<file path="src/rtl/satd_pkg.sv">
// Shared widths and state encoding for the SATD row scheduler and its helpers.
package satd_pkg;

  // Width of one signed horizontal-Hadamard output for pixel MSB index l.
  function automatic int hth_w(input int l);
    return l + 5;
  endfunction

  // Width of the unsigned absolute-sum of one row of eight outputs.
  function automatic int row_sum_w(input int l);
    return l + 7;
  endfunction

  // Width of the per-block cost accumulator.
  function automatic int sum_w(input int l);
    return l + 12;
  endfunction

  typedef enum logic [1:0] {
    IDLE  = 2'd0,
    RUN   = 2'd1,
    DRAIN = 2'd2,
    DONE  = 2'd3
  } state_t;

endpackage

</file>
<file path="src/rtl/satd_abs_sum.sv">
// Combinational absolute-value and 3-level adder tree over eight signed
// transform outputs. Shared by the horizontal and vertical cost stages.
module satd_abs_sum
  import satd_pkg::*;
#(
  parameter int LENGTH = 11
) (
  input  logic signed [hth_w(LENGTH)-1:0]     x [8],
  output logic        [row_sum_w(LENGTH)-1:0] row_sum
);

  localparam int HW = hth_w(LENGTH);
  localparam int AW = LENGTH + 4;
  localparam int RW = row_sum_w(LENGTH);

  logic [HW-1:0]   mag_full [8];
  logic [AW-1:0]   mag      [8];
  logic [AW:0]     lvl1     [4];
  logic [AW+1:0]   lvl2     [2];
  logic [AW+2:0]   lvl3;

  // Magnitudes: real transform outputs never exceed 2^(LENGTH+4)-1, so the
  // top bit of the full-width magnitude is always zero and is dropped.
  always_comb begin
    for (int i = 0; i < 8; i++) begin
      if (x[i][HW-1]) begin
        mag_full[i] = $unsigned(-x[i]);
      end else begin
        mag_full[i] = $unsigned(x[i]);
      end
      mag[i] = mag_full[i][AW-1:0];
    end
  end

  // Balanced adder tree, one extra bit per level so nothing can wrap.
  always_comb begin
    for (int i = 0; i < 4; i++) begin
      lvl1[i] = {1'b0, mag[2*i]} + {1'b0, mag[2*i+1]};
    end
    for (int i = 0; i < 2; i++) begin
      lvl2[i] = {1'b0, lvl1[2*i]} + {1'b0, lvl1[2*i+1]};
    end
    lvl3 = {1'b0, lvl2[0]} + {1'b0, lvl2[1]};
  end

  assign row_sum = RW'(lvl3);

endmodule

</file>
<file path="src/rtl/satd_row_sched.sv">
// Walks one block of HEIGHT rows through the difference/horizontal-Hadamard
// datapath, accumulates the absolute sums into one block cost and returns it
// over a valid/ready handshake.
module satd_row_sched
  import satd_pkg::*;
#(
  parameter int LENGTH = 11,
  parameter int WIDTH  = 8,
  parameter int HEIGHT = 16
) (
  input  logic                             clk,
  input  logic                             rst,
  input  logic                             start,
  output logic                             busy,
  output logic                             row_rd_en,
  output logic [$clog2(HEIGHT)-1:0]        row_addr,
  input  logic signed [hth_w(LENGTH)-1:0]  hth_0,
  input  logic signed [hth_w(LENGTH)-1:0]  hth_1,
  input  logic signed [hth_w(LENGTH)-1:0]  hth_2,
  input  logic signed [hth_w(LENGTH)-1:0]  hth_3,
  input  logic signed [hth_w(LENGTH)-1:0]  hth_4,
  input  logic signed [hth_w(LENGTH)-1:0]  hth_5,
  input  logic signed [hth_w(LENGTH)-1:0]  hth_6,
  input  logic signed [hth_w(LENGTH)-1:0]  hth_7,
  output logic                             sum_valid,
  input  logic                             sum_ready,
  output logic [sum_w(LENGTH)-1:0]         sum
);

  localparam int HW = hth_w(LENGTH);
  localparam int RW = row_sum_w(LENGTH);
  localparam int SW = sum_w(LENGTH);
  localparam int CW = $clog2(HEIGHT);
  localparam logic [CW-1:0] LAST_ROW = CW'(HEIGHT - 1);

  state_t          state;
  state_t          next_state;
  logic            v1;
  logic            v2;
  logic [RW-1:0]   row_sum;
  logic [RW-1:0]   row_sum_comb;
  logic [SW-1:0]   acc;
  logic [SW-1:0]   acc_next;
  logic signed [HW-1:0] hth [8];

  assign hth[0] = hth_0;
  assign hth[1] = hth_1;
  assign hth[2] = hth_2;
  assign hth[3] = hth_3;
  assign hth[4] = hth_4;
  assign hth[5] = hth_5;
  assign hth[6] = hth_6;
  assign hth[7] = hth_7;

  satd_abs_sum #(
    .LENGTH (LENGTH)
  ) u_abs_sum (
    .x       (hth),
    .row_sum (row_sum_comb)
  );

  // Next-state logic; start only matters in IDLE, acceptance only in DONE.
  always_comb begin
    next_state = state;
    case (state)
      IDLE: begin
        if (start) begin
          next_state = RUN;
        end else begin
          next_state = IDLE;
        end
      end
      RUN: begin
        if (row_addr == LAST_ROW) begin
          next_state = DRAIN;
        end else begin
          next_state = RUN;
        end
      end
      DRAIN: begin
        // Once stage 1 is empty, the only in-flight row sits in stage 2 and
        // is folded into the final write on this same edge.
        if (!v1) begin
          next_state = DONE;
        end else begin
          next_state = DRAIN;
        end
      end
      DONE: begin
        if (sum_ready) begin
          next_state = IDLE;
        end else begin
          next_state = DONE;
        end
      end
      default: next_state = IDLE;
    endcase
  end

  // Accumulator value after the current edge, including any stage-2 row.
  always_comb begin
    if (v2) begin
      acc_next = acc + SW'(row_sum);
    end else begin
      acc_next = acc;
    end
  end

  // State register and registered control outputs.
  always_ff @(posedge clk) begin
    if (rst) begin
      state     <= IDLE;
      busy      <= 1'b0;
      row_rd_en <= 1'b0;
      row_addr  <= '0;
      sum_valid <= 1'b0;
    end else begin
      state     <= next_state;
      busy      <= (next_state != IDLE);
      row_rd_en <= (next_state == RUN);
      sum_valid <= (next_state == DONE);
      if (state == IDLE && start) begin
        row_addr <= '0;
      end else if (state == RUN && next_state == RUN) begin
        row_addr <= row_addr + CW'(1);
      end else begin
        row_addr <= row_addr;
      end
    end
  end

  // Two-stage abs/accumulate pipeline and the held block cost.
  always_ff @(posedge clk) begin
    if (rst) begin
      v1      <= 1'b0;
      v2      <= 1'b0;
      row_sum <= '0;
      acc     <= '0;
      sum     <= '0;
    end else begin
      v1 <= row_rd_en;
      v2 <= v1;
      if (v1) begin
        row_sum <= row_sum_comb;
      end else begin
        row_sum <= row_sum;
      end
      if (state == IDLE && start) begin
        acc <= '0;
      end else begin
        acc <= acc_next;
      end
      if (state == DRAIN && next_state == DONE) begin
        sum <= acc_next;
      end else begin
        sum <= sum;
      end
    end
  end

endmodule
</file>
<file path="config.mk">
export PLATFORM = ihp-sg13g2
export DESIGN_NAME = satd_row_sched
export DESIGN_NICKNAME = d
export VERILOG_FILES = /design/src/rtl/satd_pkg.sv /design/src/rtl/satd_abs_sum.sv /design/src/rtl/satd_row_sched.sv
export SDC_FILE = /design/constraint.sdc
export NUM_CORES = 1
export LEC_CHECK = 0
export BUFFER_PORTS_ARGS = -buffer_cell sg13g2_buf_1
export CORE_MARGIN = 18
export CORE_UTILIZATION = 43
export DETAILED_ROUTE_END_ITERATION = 10
export GPL_TIMING_DRIVEN = 0
export PLACE_DENSITY = 0.59
export SYNTH_ARGS = -nofsm -noshare
export SYNTH_HDL_FRONTEND = slang
export SYNTH_SLANG_ARGS = --single-unit
</file>
<file path="constraint.sdc">
create_clock -name clk -period 4.8 [get_ports clk]
set_clock_uncertainty 0.15 [all_clocks]
set_input_delay 0.24 -clock clk [delete_from_list [all_inputs] [get_ports clk]]
set_output_delay 0.24 -clock clk [all_outputs]
set_load 0.1 [all_outputs]
</file>
==> reports/summary.txt, run 1 <==
Clk slew on worst S/H paths: 30 ps
Clk buf depth: 2
CTS Sinks: 75
Max-slew violations: 0
PostCTS Resize Cnt: 0
Status: finished, violations left
Wire per inst: 20.90 µm
Die area: 59550 µm²
MaxCap Viol Count: 0
Worst Path Arrival: 4110 ps
Area growth from synthesis to final layout: 12.61%
Prevailing post-synth register cell: dfrbpq_1
Crit path top cell by count: xor2_1
Placeable Area: 42330 µm²
CTS tree: built
Final GP Congestion: 0.5441
DRT Pass-1 Iters: 5
TNS Setup: 0 ps
CP max stage delay: 300 ps
Vias/cell: 5.554
Final worst path period share: 85.21%
# setup viols final: 0
Final WL: 37.59 mm
Metal3 Wirelength: 16.19 mm
Slew headroom: 82.99%
TritonCTS Buffers: 17
Sequential share of the synthesized area: 19.75%
Die height: 244.0 µm
Worst Tran Pin Value: 426.6 ps
Maximum vdd drop: 5.751 mV
Synth warn: 1
Remaining routing DRC violations: 0
Synthesized flop and latch total: 75
CTS H-tree lvls: 4
Number of inserted diodes: 0
RSZ-0062 raised after global routing: no
Fin cells: 1799
LEAKAGE: 1402 nW
Clock Latency Late Sink: 300 ps
Row cnt: 54
Fin. Hold Viols: 0
Largest cells by area after synthesis: dfrbpq_1 (20%), xnor2_1 (17%), xor2_1 (8.0%)
Syn Inst Count: 1562
Metal4 WL post-DR: 709 µm
Share of layout cells above drive strength 1: 2.613%
Effective utilization at floorplan: 43.96%
Max Used Layer: Metal5
Pin count of the biggest net entering global routing: 17
Class of the worst hold path: in2reg
Metal2 Routed Length: 20.67 mm
Buf/Inv on CP: 3
Synth unique cells: 34
Average cell area after synthesis: 11.91 µm²
Cell Area, Synth: 18610 µm²
Max-fanout violation count: 1
Failing checks: max-fanout violations
Clock root buffer: buf_8
Layout Nets: 1928
Dominant cell type by area after synthesis: dfrbpq_1
Slowest stage cell, crit path: xnor2_1
Worst Setup End Kind: flop
Number of port buffers: 115
First-pass GRT wire length: 59.40 mm
GR Util All Layers: 8.375%
Drt initial violations: 445
Post-layout util: 49.51%
Top Ports: 162
Family with the most delay on the worst path: XOR/XNOR gates
Antenna-violating nets left: 0
Gr ovfl total: 0
Worst-path cell chain: buf_2 > buf_1 > inv_1 > o21ai_1 > nand2_1 > xnor2_1 > xor2_1 > xor2_1 > xor2_1 > xnor2_1 > xor2_1 > a221oi_1 > nor4_2 > o21ai_1 > a21oi_2 > nand4_1 > and4_1 > nor4_2 > a221oi_1 > a21oi_1 > or4_1 > nand3_1
Post-route minimum period: 4090 ps
DR vias: 9992
TAP cells: 0
Share of the synthesized area in the top cell type: 19.75%
Number of antenna violations at the first check in global routing: 0
PwrDens: 218.4 nW/µm²
Number of fill cells: 2684
Placed Cells: 1776
Die Wd: 244.0 µm
Startpoint Class: input pin
FMAX: 244.5 MHz
Worst-path fanout max: 8
CP Class: in2reg
Worst Path Required: 4820 ps
Dpl hpwl: 32.98 mm
Vias in the first global route: 10030
-- cells in the mapped netlist (all sizes together) (12+ instances only) --
master,count
a22oi,12
or3,22
nor2,189
nand3,31
nor3,51
o21ai,148
and2,32
nand2,161
nor2b,63
xor2,102
buf,144
xnor2,218
a21o,29
nand4,15
inv,40
nor4,22
or2,20
dfrbpq,75
nand2b,31
a221oi,21
a21oi,98
-- worst register-to-register path, delay by kind of cell (launching register included) --
family / cells / stage delay, ps
simple gates: 7 / 840
xor+xnor: 1 / 140
flops: 1 / 170
compound gates: 13 / 1590
buf+inv: 3 / 290
-- flip-flops by register name, indices dropped and copies added (netlist names) --
register   cells
state          2
busy           1
v2             1
row_sum       18
row_addr       4
row_rd_en      1
sum           23
sum_valid      1
v1             1
acc           23
-- where the power goes --
group	switching (mW)	internal [mW]	total (mW)
clock network	0.204	0.501	0.706
registers	0.0105	0.895	0.906
logic	1.67	1.30	2.96
total	1.88	2.69	4.58
-- routing by layer --
layer	vias up	GRT usage (%)
Metal1	5585	-
Metal2	4290	20.85
Metal3	113	13.38
Metal4	4	0
Metal5	-	0
-- cells by family (layout without fill, tap and decap cells) --
family / count (synthesis) / count (layout) / share of synthesized area (%)
compound gates: 308 / 308 / 16.37
xor+xnor: 320 / 320 / 24.96
buf+inv: 184 / 347 / 7.274
flops: 75 / 75 / 19.75
mux: 1 / 1 / 0.09751
other cells: 1 / 75 / 0.03900
simple gates: 673 / 673 / 31.51
-- worst paths after layout --
path,startpoint,end,slack [ps],depth (start not counted)
min reg2reg,state[1],row_rd_en,140,1
min,start,row_rd_en,30,3
max reg2reg,row_sum[1],sum[22],1500,24
max,hth_7[15],row_sum[16],710,22
-- area by class of cell --
class	instances	area [µm²]	area share, %
tie	75	544.3	2.598
clock buffer	17	749.3	3.576
buffer	144	1136	5.420
clock inverter	5	27.22	0.1299
multi-input combinational	1302	13570	64.78
sequential	75	3674	17.53
inverter	40	217.7	1.039
timing repair buffer	141	1032	4.927
-- what timing repair did --
action                                  4_1_cts  5_1_grt
endpoints found under the hold margin         2        0
setup buffers                                 0        0
endpoints found under the setup margin        0        0
hold buffers                                  1        0
-- cell usage in the layout (no fill, tap or decap), types with 29 or more instances in the layout --
cell type / instances
buf_1: 265
xnor2_1: 218
nor2_1: 188
nand2_1: 161
o21ai_1: 148
xor2_1: 102
a21oi_1: 96
dfrbpq_1: 75
tiehi: 75
nor2b_1: 63
nor3_1: 50
inv_1: 45
and2_1: 32
nand3_1: 31
nand2b_1: 31
a21o_1: 29
-- through the flow --
step | power (mW) | hold slack (ps) | setup slack [ps] | cell area (µm²)
5_1_grt | 4.975 | 40.20 | 351.1 | 20950
4_1_cts | 4.605 | 9.376 | 716.1 | 20950
3_3_place_gp | 3.829 | 127.0 | 628.6 | 19980
6_report | 4.577 | 27.50 | 709.7 | 20950
2_1_floorplan | 3.387 | 106.6 | 1130 | 19150
3_5_place_dp | 3.883 | 133.5 | 401.6 | 20160
Power figures use the tool's default switching activity.
==> run 2, diff against run 1 <==
- CORE_ASPECT_RATIO: default -> 0.75
==> run 2 against run 1 <==
  * The flow still finishes with violations (max-fanout violations)
  * Design area hardly changed
  * Utilization is 0.30 points lower
  * Maximum frequency is 1.4% lower
  * Final cell count hardly changed
  * Count of clock-buffer cells in the layout stayed put
  * Register-to-register slack worse by 100 ps
  * Critical path depth stayed put
  * Worst setup slack worse by 59 ps
  * Wire length is 5.6% higher
  * Total power is 1.3% higher
  * Via count is 0.84% higher
  * First-iteration DRC count is 2.9% lower
  * Critical path type unchanged
  * Largest cell class unchanged
==> reports/summary.txt, run 2 (same netlist as run 1, synthesis figures left out) <==
Number of port buffers: 115 (unchanged)
Final GP Congestion: 0.5399 (-0.77%)
CTS Sinks: 75 (unchanged)
Vias in the first global route: 10140 (+1.1%)
Final worst path period share: 86.44% (+1.2 points)
CP max stage delay: 280 ps (-20 ps)
Clk slew on worst S/H paths: 30 ps (about the same)
Number of fill cells: 2696 (+0.45%)
TritonCTS Buffers: 17 (unchanged)
RSZ-0062 raised after global routing: no
Startpoint Class: input pin
Worst-path cell chain: buf_2 > buf_1 > inv_1 > o21ai_1 > nand2_1 > xnor2_1 > xor2_1 > xor2_1 > xor2_1 > xnor2_1 > xor2_1 > a221oi_1 > nor4_2 > o21ai_1 > a21oi_2 > nand4_1 > and4_1 > nor4_2 > a221oi_1 > a21oi_1 > or4_1 > nand3_1
Cts hold-fix bufs: 0 (-1)
Worst Setup End Kind: flop
Clk buf depth: 2 (unchanged)
Crit path top cell by count: xor2_1
Die Wd: 276.2 µm (+13%)
Post-route minimum period: 4149 ps (+58.65 ps)
Status: finished, violations left
Metal2 Routed Length: 20.50 mm (-0.82%)
Non-Filler Cell Area, Final: 20940 µm² (about the same)
Final WL: 39.71 mm (+5.6%)
Row cnt: 47 (-13%)
Maximum vdd drop: 14.82 mV (+160%)
GR Util All Layers: 8.661% (+0.29 points)
Buf/Inv on CP: 3 (unchanged)
FMAX: 241.0 MHz (-1.4%)
DR vias: 10080 (+0.84%)
Number of inserted diodes: 0 (unchanged)
CP Class: in2reg
Sequential Power Share: 19.6% (-0.2 points)
Clock root buffer: buf_8
MaxCap Viol Count: 0 (unchanged)
Family with the most delay on the worst path: XOR/XNOR gates
Failing checks: max-fanout violations
Setup WS post-layout: 651.0 ps (-58.65 ps)
Die height: 216.2 µm (-11%)
Worst slack, placed: 312.4 ps (-89.29 ps)
PostCTS Resize Cnt: 0 (unchanged)
Drt initial violations: 432 (-2.9%)
Tot Pwr: 4.635 mW (+1.3%)
Most frequent cells in the layout: buf_1 (265), xnor2_1 (218), nor2_1 (188), nand2_1 (161), o21ai_1 (148)
Metal3 Wirelength: 18.60 mm (+15%)
Placed cell areas: 20160 µm² (unchanged)
Most common cell after layout, fill and taps aside: buf_1
Slew headroom: 82.61% (-0.37 points)
Metal4 WL post-DR: 605 µm (-15%)
Dpl hpwl: 34.42 mm (+4.4%)
LEAKAGE: 1416 nW (+1.0%)
Vias/cell: 5.604 (+0.90%)
CTS tree: built
Worst Path Required: 4820 ps (about the same)
Gr ovfl total: 0 (unchanged)
Worst Path Arrival: 4170 ps (+60 ps)
Worst-path fanout max: 8 (unchanged)
TNS Setup: 0 ps (unchanged)
# setup viols final: 0 (unchanged)
Max-slew violations: 0 (unchanged)
TAP cells: 0 (unchanged)
Antenna-violating nets left: 0 (unchanged)
Worst Tran Pin Value: 436.0 ps (+9.397 ps)
Die area: 59700 µm² (+0.26%)
Clock Latency Late Sink: 300 ps (about the same)
Clock power share: 15.4% (about the same)
Regs by FF count: acc x23, sum x23, row_sum x18
Number of antenna violations at the first check in global routing: 0 (unchanged)
Fin. Hold Viols: 0 (unchanged)
Postcts setup bufs: 0 (unchanged)
Int Pwr: 2.693 mW (about the same)
DRT Pass-1 Iters: 4 (-1)
Switching Fraction: 41.87% (+0.75 points)
Area growth from synthesis to final layout: 12.52% (about the same)
CTS H-tree lvls: 4 (unchanged)
Top Ports: 162 (unchanged)
First-pass GRT wire length: 63.07 mm (+6.2%)
Hold_ws: 22.63 ps (-4.873 ps)
PwrDens: 221.4 nW/µm² (+1.4%)
Class of the worst hold path: in2reg
Remaining routing DRC violations: 0 (unchanged)
Max-fanout violation count: 1 (unchanged)
Layout Nets: 1927 (-0.052%)
Pin count of the biggest net entering global routing: 17 (unchanged)
Slowest stage cell, crit path: xor2_1
Placeable Area: 42550 µm² (+0.54%)
Logic pwr share: 65.1% (+0.3 points)
Share of layout cells above drive strength 1: 2.614% (about the same)
Wire per inst: 22.09 µm (+5.7%)
Net Switching: 1.941 mW (+3.1%)
Effective utilization at floorplan: 43.73% (-0.23 points)
run 2: changes by cell type in the layout (fill, tap and decap cells not counted), sizes merged:
cell         delta
dlygate4sd3     -1
run 2: path summary, 6_finish.rpt:
check	start	endpoint	slack, ps	depth (start not counted)
max	hth_7[15]	row_sum[16]	650	22
min	rst	row_sum[11]	20	2
min reg2reg	state[1]	row_rd_en	140	1
max reg2reg	row_sum[1]	sum[22]	1400	24
run 2: area by class of cell:
| cell class | instances | area, µm² | area share, % |
|---|---|---|---|
| multi-input cells | 1302 | 13570 | 64.83 |
| flip-flops and latches | 75 | 3674 | 17.55 |
| plain buffers | 144 | 1136 | 5.425 |
| repair buffers | 140 | 1016 | 4.853 |
| clock buffers | 17 | 749.3 | 3.579 |
| tie cells | 75 | 544.3 | 2.600 |
| inverters | 40 | 217.7 | 1.040 |
| clock inverters | 5 | 27.22 | 0.1300 |
run 2: per-stage QoR:
stage	util (%)	std cells
after global routing	49.20	1798
after detailed placement	47.38	1776
after CTS	49.20	1798
final	49.20	1798
after global placement	46.95	1751
after floorplan	-	1636
run 2: metal layers:
| layer | track usage (%) | part of all wire, % | vias to the layer above |
|---|---|---|---|
| Metal1 | - | - | 5592 |
| Metal2 | 20.10 | 52 | 4332 |
| Metal3 | 15.00 | 47 | 152 |
| Metal4 | 0.02141 | 1.5 | 0 |
| Metal5 | 0 | 0 | - |
run 2: power by group through the flow:
stage | sequential (mW) | clock, mW | combinational, mW
3_3_place_gp | 0.913 | 0 | 2.93
5_1_grt | 0.908 | 0.751 | 3.41
6_report | 0.906 | 0.713 | 3.02
2_1_floorplan | 0.917 | 0 | 2.47
4_1_cts | 0.906 | 0.725 | 3.03
3_5_place_dp | 0.914 | 0 | 3.02
run 2: worst register-to-register path: stages (launching register included):
cell	delay [ps]
dfrbpq_1	170
buf_1	120
a22oi_1	110
or3_1	140
buf_1	90
a21oi_1	110
a221oi_1	90
o21ai_1	120
a21oi_1	120
o21ai_1	200
o21ai_1	110
nand3_1	60
buf_1	110
a22oi_1	90
nor2_1	100
a22oi_1	120
o21ai_1	70
nand2_1	70
nor4_1	240
a21o_1	200
nand2_1	70
a21oi_1	200
nand4_1	180
xor2_1	150
a21oi_1	90
==> run 3, diff against run 2 <==
- CORE_UTILIZATION: 43 -> 50
- PLACE_DENSITY: 0.59 -> 0.82
==> run 3 against run 2 <==
  * The run still ends with max-fanout violations unresolved
  * Utilization is 8.8 points higher
  * Sequential cell count stayed put
  * Count of clock-buffer cells in the layout stayed put
  * Total power hardly changed
  * Die area is 12% lower
  * Design area hardly changed
  * Via count is 2.7% higher
  * Maximum frequency is 2.4% lower
  * Sequential share of layout area hardly changed
  * Largest cell class unchanged
==> reports/summary.txt, run 3 (same netlist as run 1, synthesis figures left out) <==
Status: finished, violations left
Failing checks: max-fanout violations
Clk slew on worst S/H paths: 30 ps (about the same)
Die Wd: 258.8 µm (-6.3%)
Worst Path Arrival: 4260 ps (+90 ps)
Placed Cells: 1776 (unchanged)
Layout Nets: 1928 (+0.052%)
TNS Setup: 0 ps (unchanged)
Int Pwr: 2.693 mW (about the same)
Slew headroom: 82.49% (-0.13 points)
TritonCTS Buffers: 17 (unchanged)
Beginning of the worst hold path: start
Startpoint Class: input pin
Metal2 Routed Length: 21.25 mm (+3.6%)
RSZ-0062 raised after global routing: no
CTS tree: built
First-pass GRT wire length: 63.03 mm (about the same)
Share of layout cells above drive strength 1: 2.613% (about the same)
CP Class: in2reg
Tot Pwr: 4.633 mW (about the same)
LEAKAGE: 1034 nW (-27%)
Class of the worst hold path: in2reg
Antenna-violating nets left: 0 (unchanged)
Clock power share: 15.4% (about the same)
Fin. Hold Viols: 0 (unchanged)
Die area: 52550 µm² (-12%)
Max-fanout violation count: 1 (unchanged)
Row cnt: 43 (-8.5%)
Flop-to-flop setup slack: 1280 ps (-120 ps)
Wire per inst: 21.95 µm (-0.59%)
Fin cells: 1799 (+0.056%)
Max-slew violations: 0 (unchanged)
Gr ovfl total: 0 (unchanged)
Die height: 203.1 µm (-6.1%)
Worst-path fanout max: 8 (unchanged)
Maximum vdd drop: 6.444 mV (-57%)
Pin count of the biggest net entering global routing: 17 (unchanged)
# setup viols final: 0 (unchanged)
Number of antenna violations at the first check in global routing: 0 (unchanged)
Metal4 WL post-DR: 1.127 mm (+86%)
PostCTS Resize Cnt: 0 (unchanged)
Most frequent cells in the layout: buf_1 (265), xnor2_1 (218), nor2_1 (188), nand2_1 (161), o21ai_1 (148)
MaxCap Viol Count: 0 (unchanged)
Remaining routing DRC violations: 0 (unchanged)
Number of inserted diodes: 0 (unchanged)
Logic pwr share: 65.0% (about the same)
FMAX: 235.1 MHz (-2.4%)
Switching Fraction: 41.85% (about the same)
Placed cell areas: 20160 µm² (unchanged)
Final WL: 39.50 mm (-0.54%)
TAP cells: 0 (unchanged)
R2R depth: 24 (unchanged)
DRT Pass-1 Iters: 4 (unchanged)
Post-layout util: 58.01% (+8.8 points)
Net Switching: 1.939 mW (-0.10%)
Area growth from synthesis to final layout: 12.61% (about the same)
Placeable Area: 36120 µm² (-15%)
Vias in the first global route: 10250 (+1.1%)
CTS H-tree lvls: 4 (unchanged)
Vias/cell: 5.754 (+2.7%)
Reg2reg end: sum[22]
Worst Tran Pin Value: 439.2 ps (+3.155 ps)
Clock Latency Late Sink: 300 ps (about the same)
Number of fill cells: 2092 (-22%)
Clock root buffer: buf_8
Final GP Congestion: 0.5315 (-1.6%)
Postcts setup bufs: 0 (unchanged)
DR vias: 10350 (+2.7%)
Dpl hpwl: 33.93 mm (-1.4%)
GR Util All Layers: 9.826% (+1.2 points)
Worst setup path start: hth_7[15]
Hold EP: row_rd_en
CTS Sinks: 75 (unchanged)
Final worst path period share: 88.60% (+2.2 points)
Regs by FF count: acc x23, sum x23, row_sum x18
Sequential Power Share: 19.6% (about the same)
Worst Setup End Kind: flop
Register Area: 3674 µm² (unchanged)
Drt initial violations: 444 (+2.8%)
Post-route minimum period: 4253 ps (+103.7 ps)
PwrDens: 221.1 nW/µm² (-0.12%)
Clk buf depth: 2 (unchanged)
Number of port buffers: 115 (unchanged)
Worst r2r src: row_sum[1]
Non-Filler Cell Area, Final: 20950 µm² (about the same)
Most common cell after layout, fill and taps aside: buf_1
Top Ports: 162 (unchanged)
Hold Path Depth: 3 (+1)
Worst Path Required: 4810 ps (about the same)
Metal3 Wirelength: 17.12 mm (-8.0%)
Multi-input logic area: 13570 µm² (unchanged)
Effective utilization at floorplan: 51.51% (+7.8 points)
## run 3: power groups by stage
| stage | registers [mW] | clock network (mW) | logic (mW) |
|---|---|---|---|
| after floorplan | 0.917 | 0 | 2.47 |
| after detailed placement | 0.914 | 0 | 2.97 |
| after CTS | 0.906 | 0.719 | 2.99 |
| after global routing | 0.908 | 0.743 | 3.35 |
| after global placement | 0.913 | 0 | 2.88 |
| final | 0.907 | 0.713 | 3.01 |
## run 3: cell type report
class / instances / share of cell area [%]
clock inverters: 5 / 0.1299
flip-flops and latches: 75 / 17.53
inverters: 40 / 1.039
repair buffers: 141 / 4.927
tie cells: 75 / 2.598
plain buffers: 144 / 5.420
multi-input cells: 1302 / 64.78
clock buffers: 17 / 3.576
## run 3: stage by stage
step           setup WS (ps)  hold slack, ps
2_1_floorplan           1130           106.6
3_3_place_gp           703.3           107.8
3_5_place_dp           353.8           115.4
4_1_cts                633.5           6.638
5_1_grt                270.9           24.62
6_report               547.4           20.55
## run 3: per-layer routing
metal / GRT usage (%) / part of all wire (%)
Metal2: 24.15 / 54
Metal3: 15.89 / 43
Metal4: 0 / 2.9
Metal5: 0 / 0
## run 3: what timing repair did
| item | CTS | global route |
|---|---|---|
| hold buffers | 0 | 1 |
| hold endpoints to repair | 0 | 1 |
| endpoints found under the setup margin | 0 | 0 |
## run 3: worst max path at each step
stage	end	slack, ps	cells after the start
2_1_floorplan	row_sum[16]	1130	24
3_3_place_gp	row_sum[17]	700	24
3_5_place_dp	row_sum[16]	350	22
4_1_cts	row_sum[16]	630	22
5_1_grt	row_sum[16]	270	22
6_report	row_sum[16]	550	22
## run 3: worst max-delay path, stage by stage
cell,delay (ps)
buf_2,70
buf_1,210
inv_1,240
o21ai_1,200
nand2_1,90
xnor2_1,100
xor2_1,220
xor2_1,200
xor2_1,260
xnor2_1,290
xor2_1,290
a221oi_1,140
nor4_2,300
o21ai_1,210
a21oi_2,170
nand4_1,220
and4_1,150
nor4_2,140
a221oi_1,160
nor2_1,150
or4_1,130
nand3_1,80
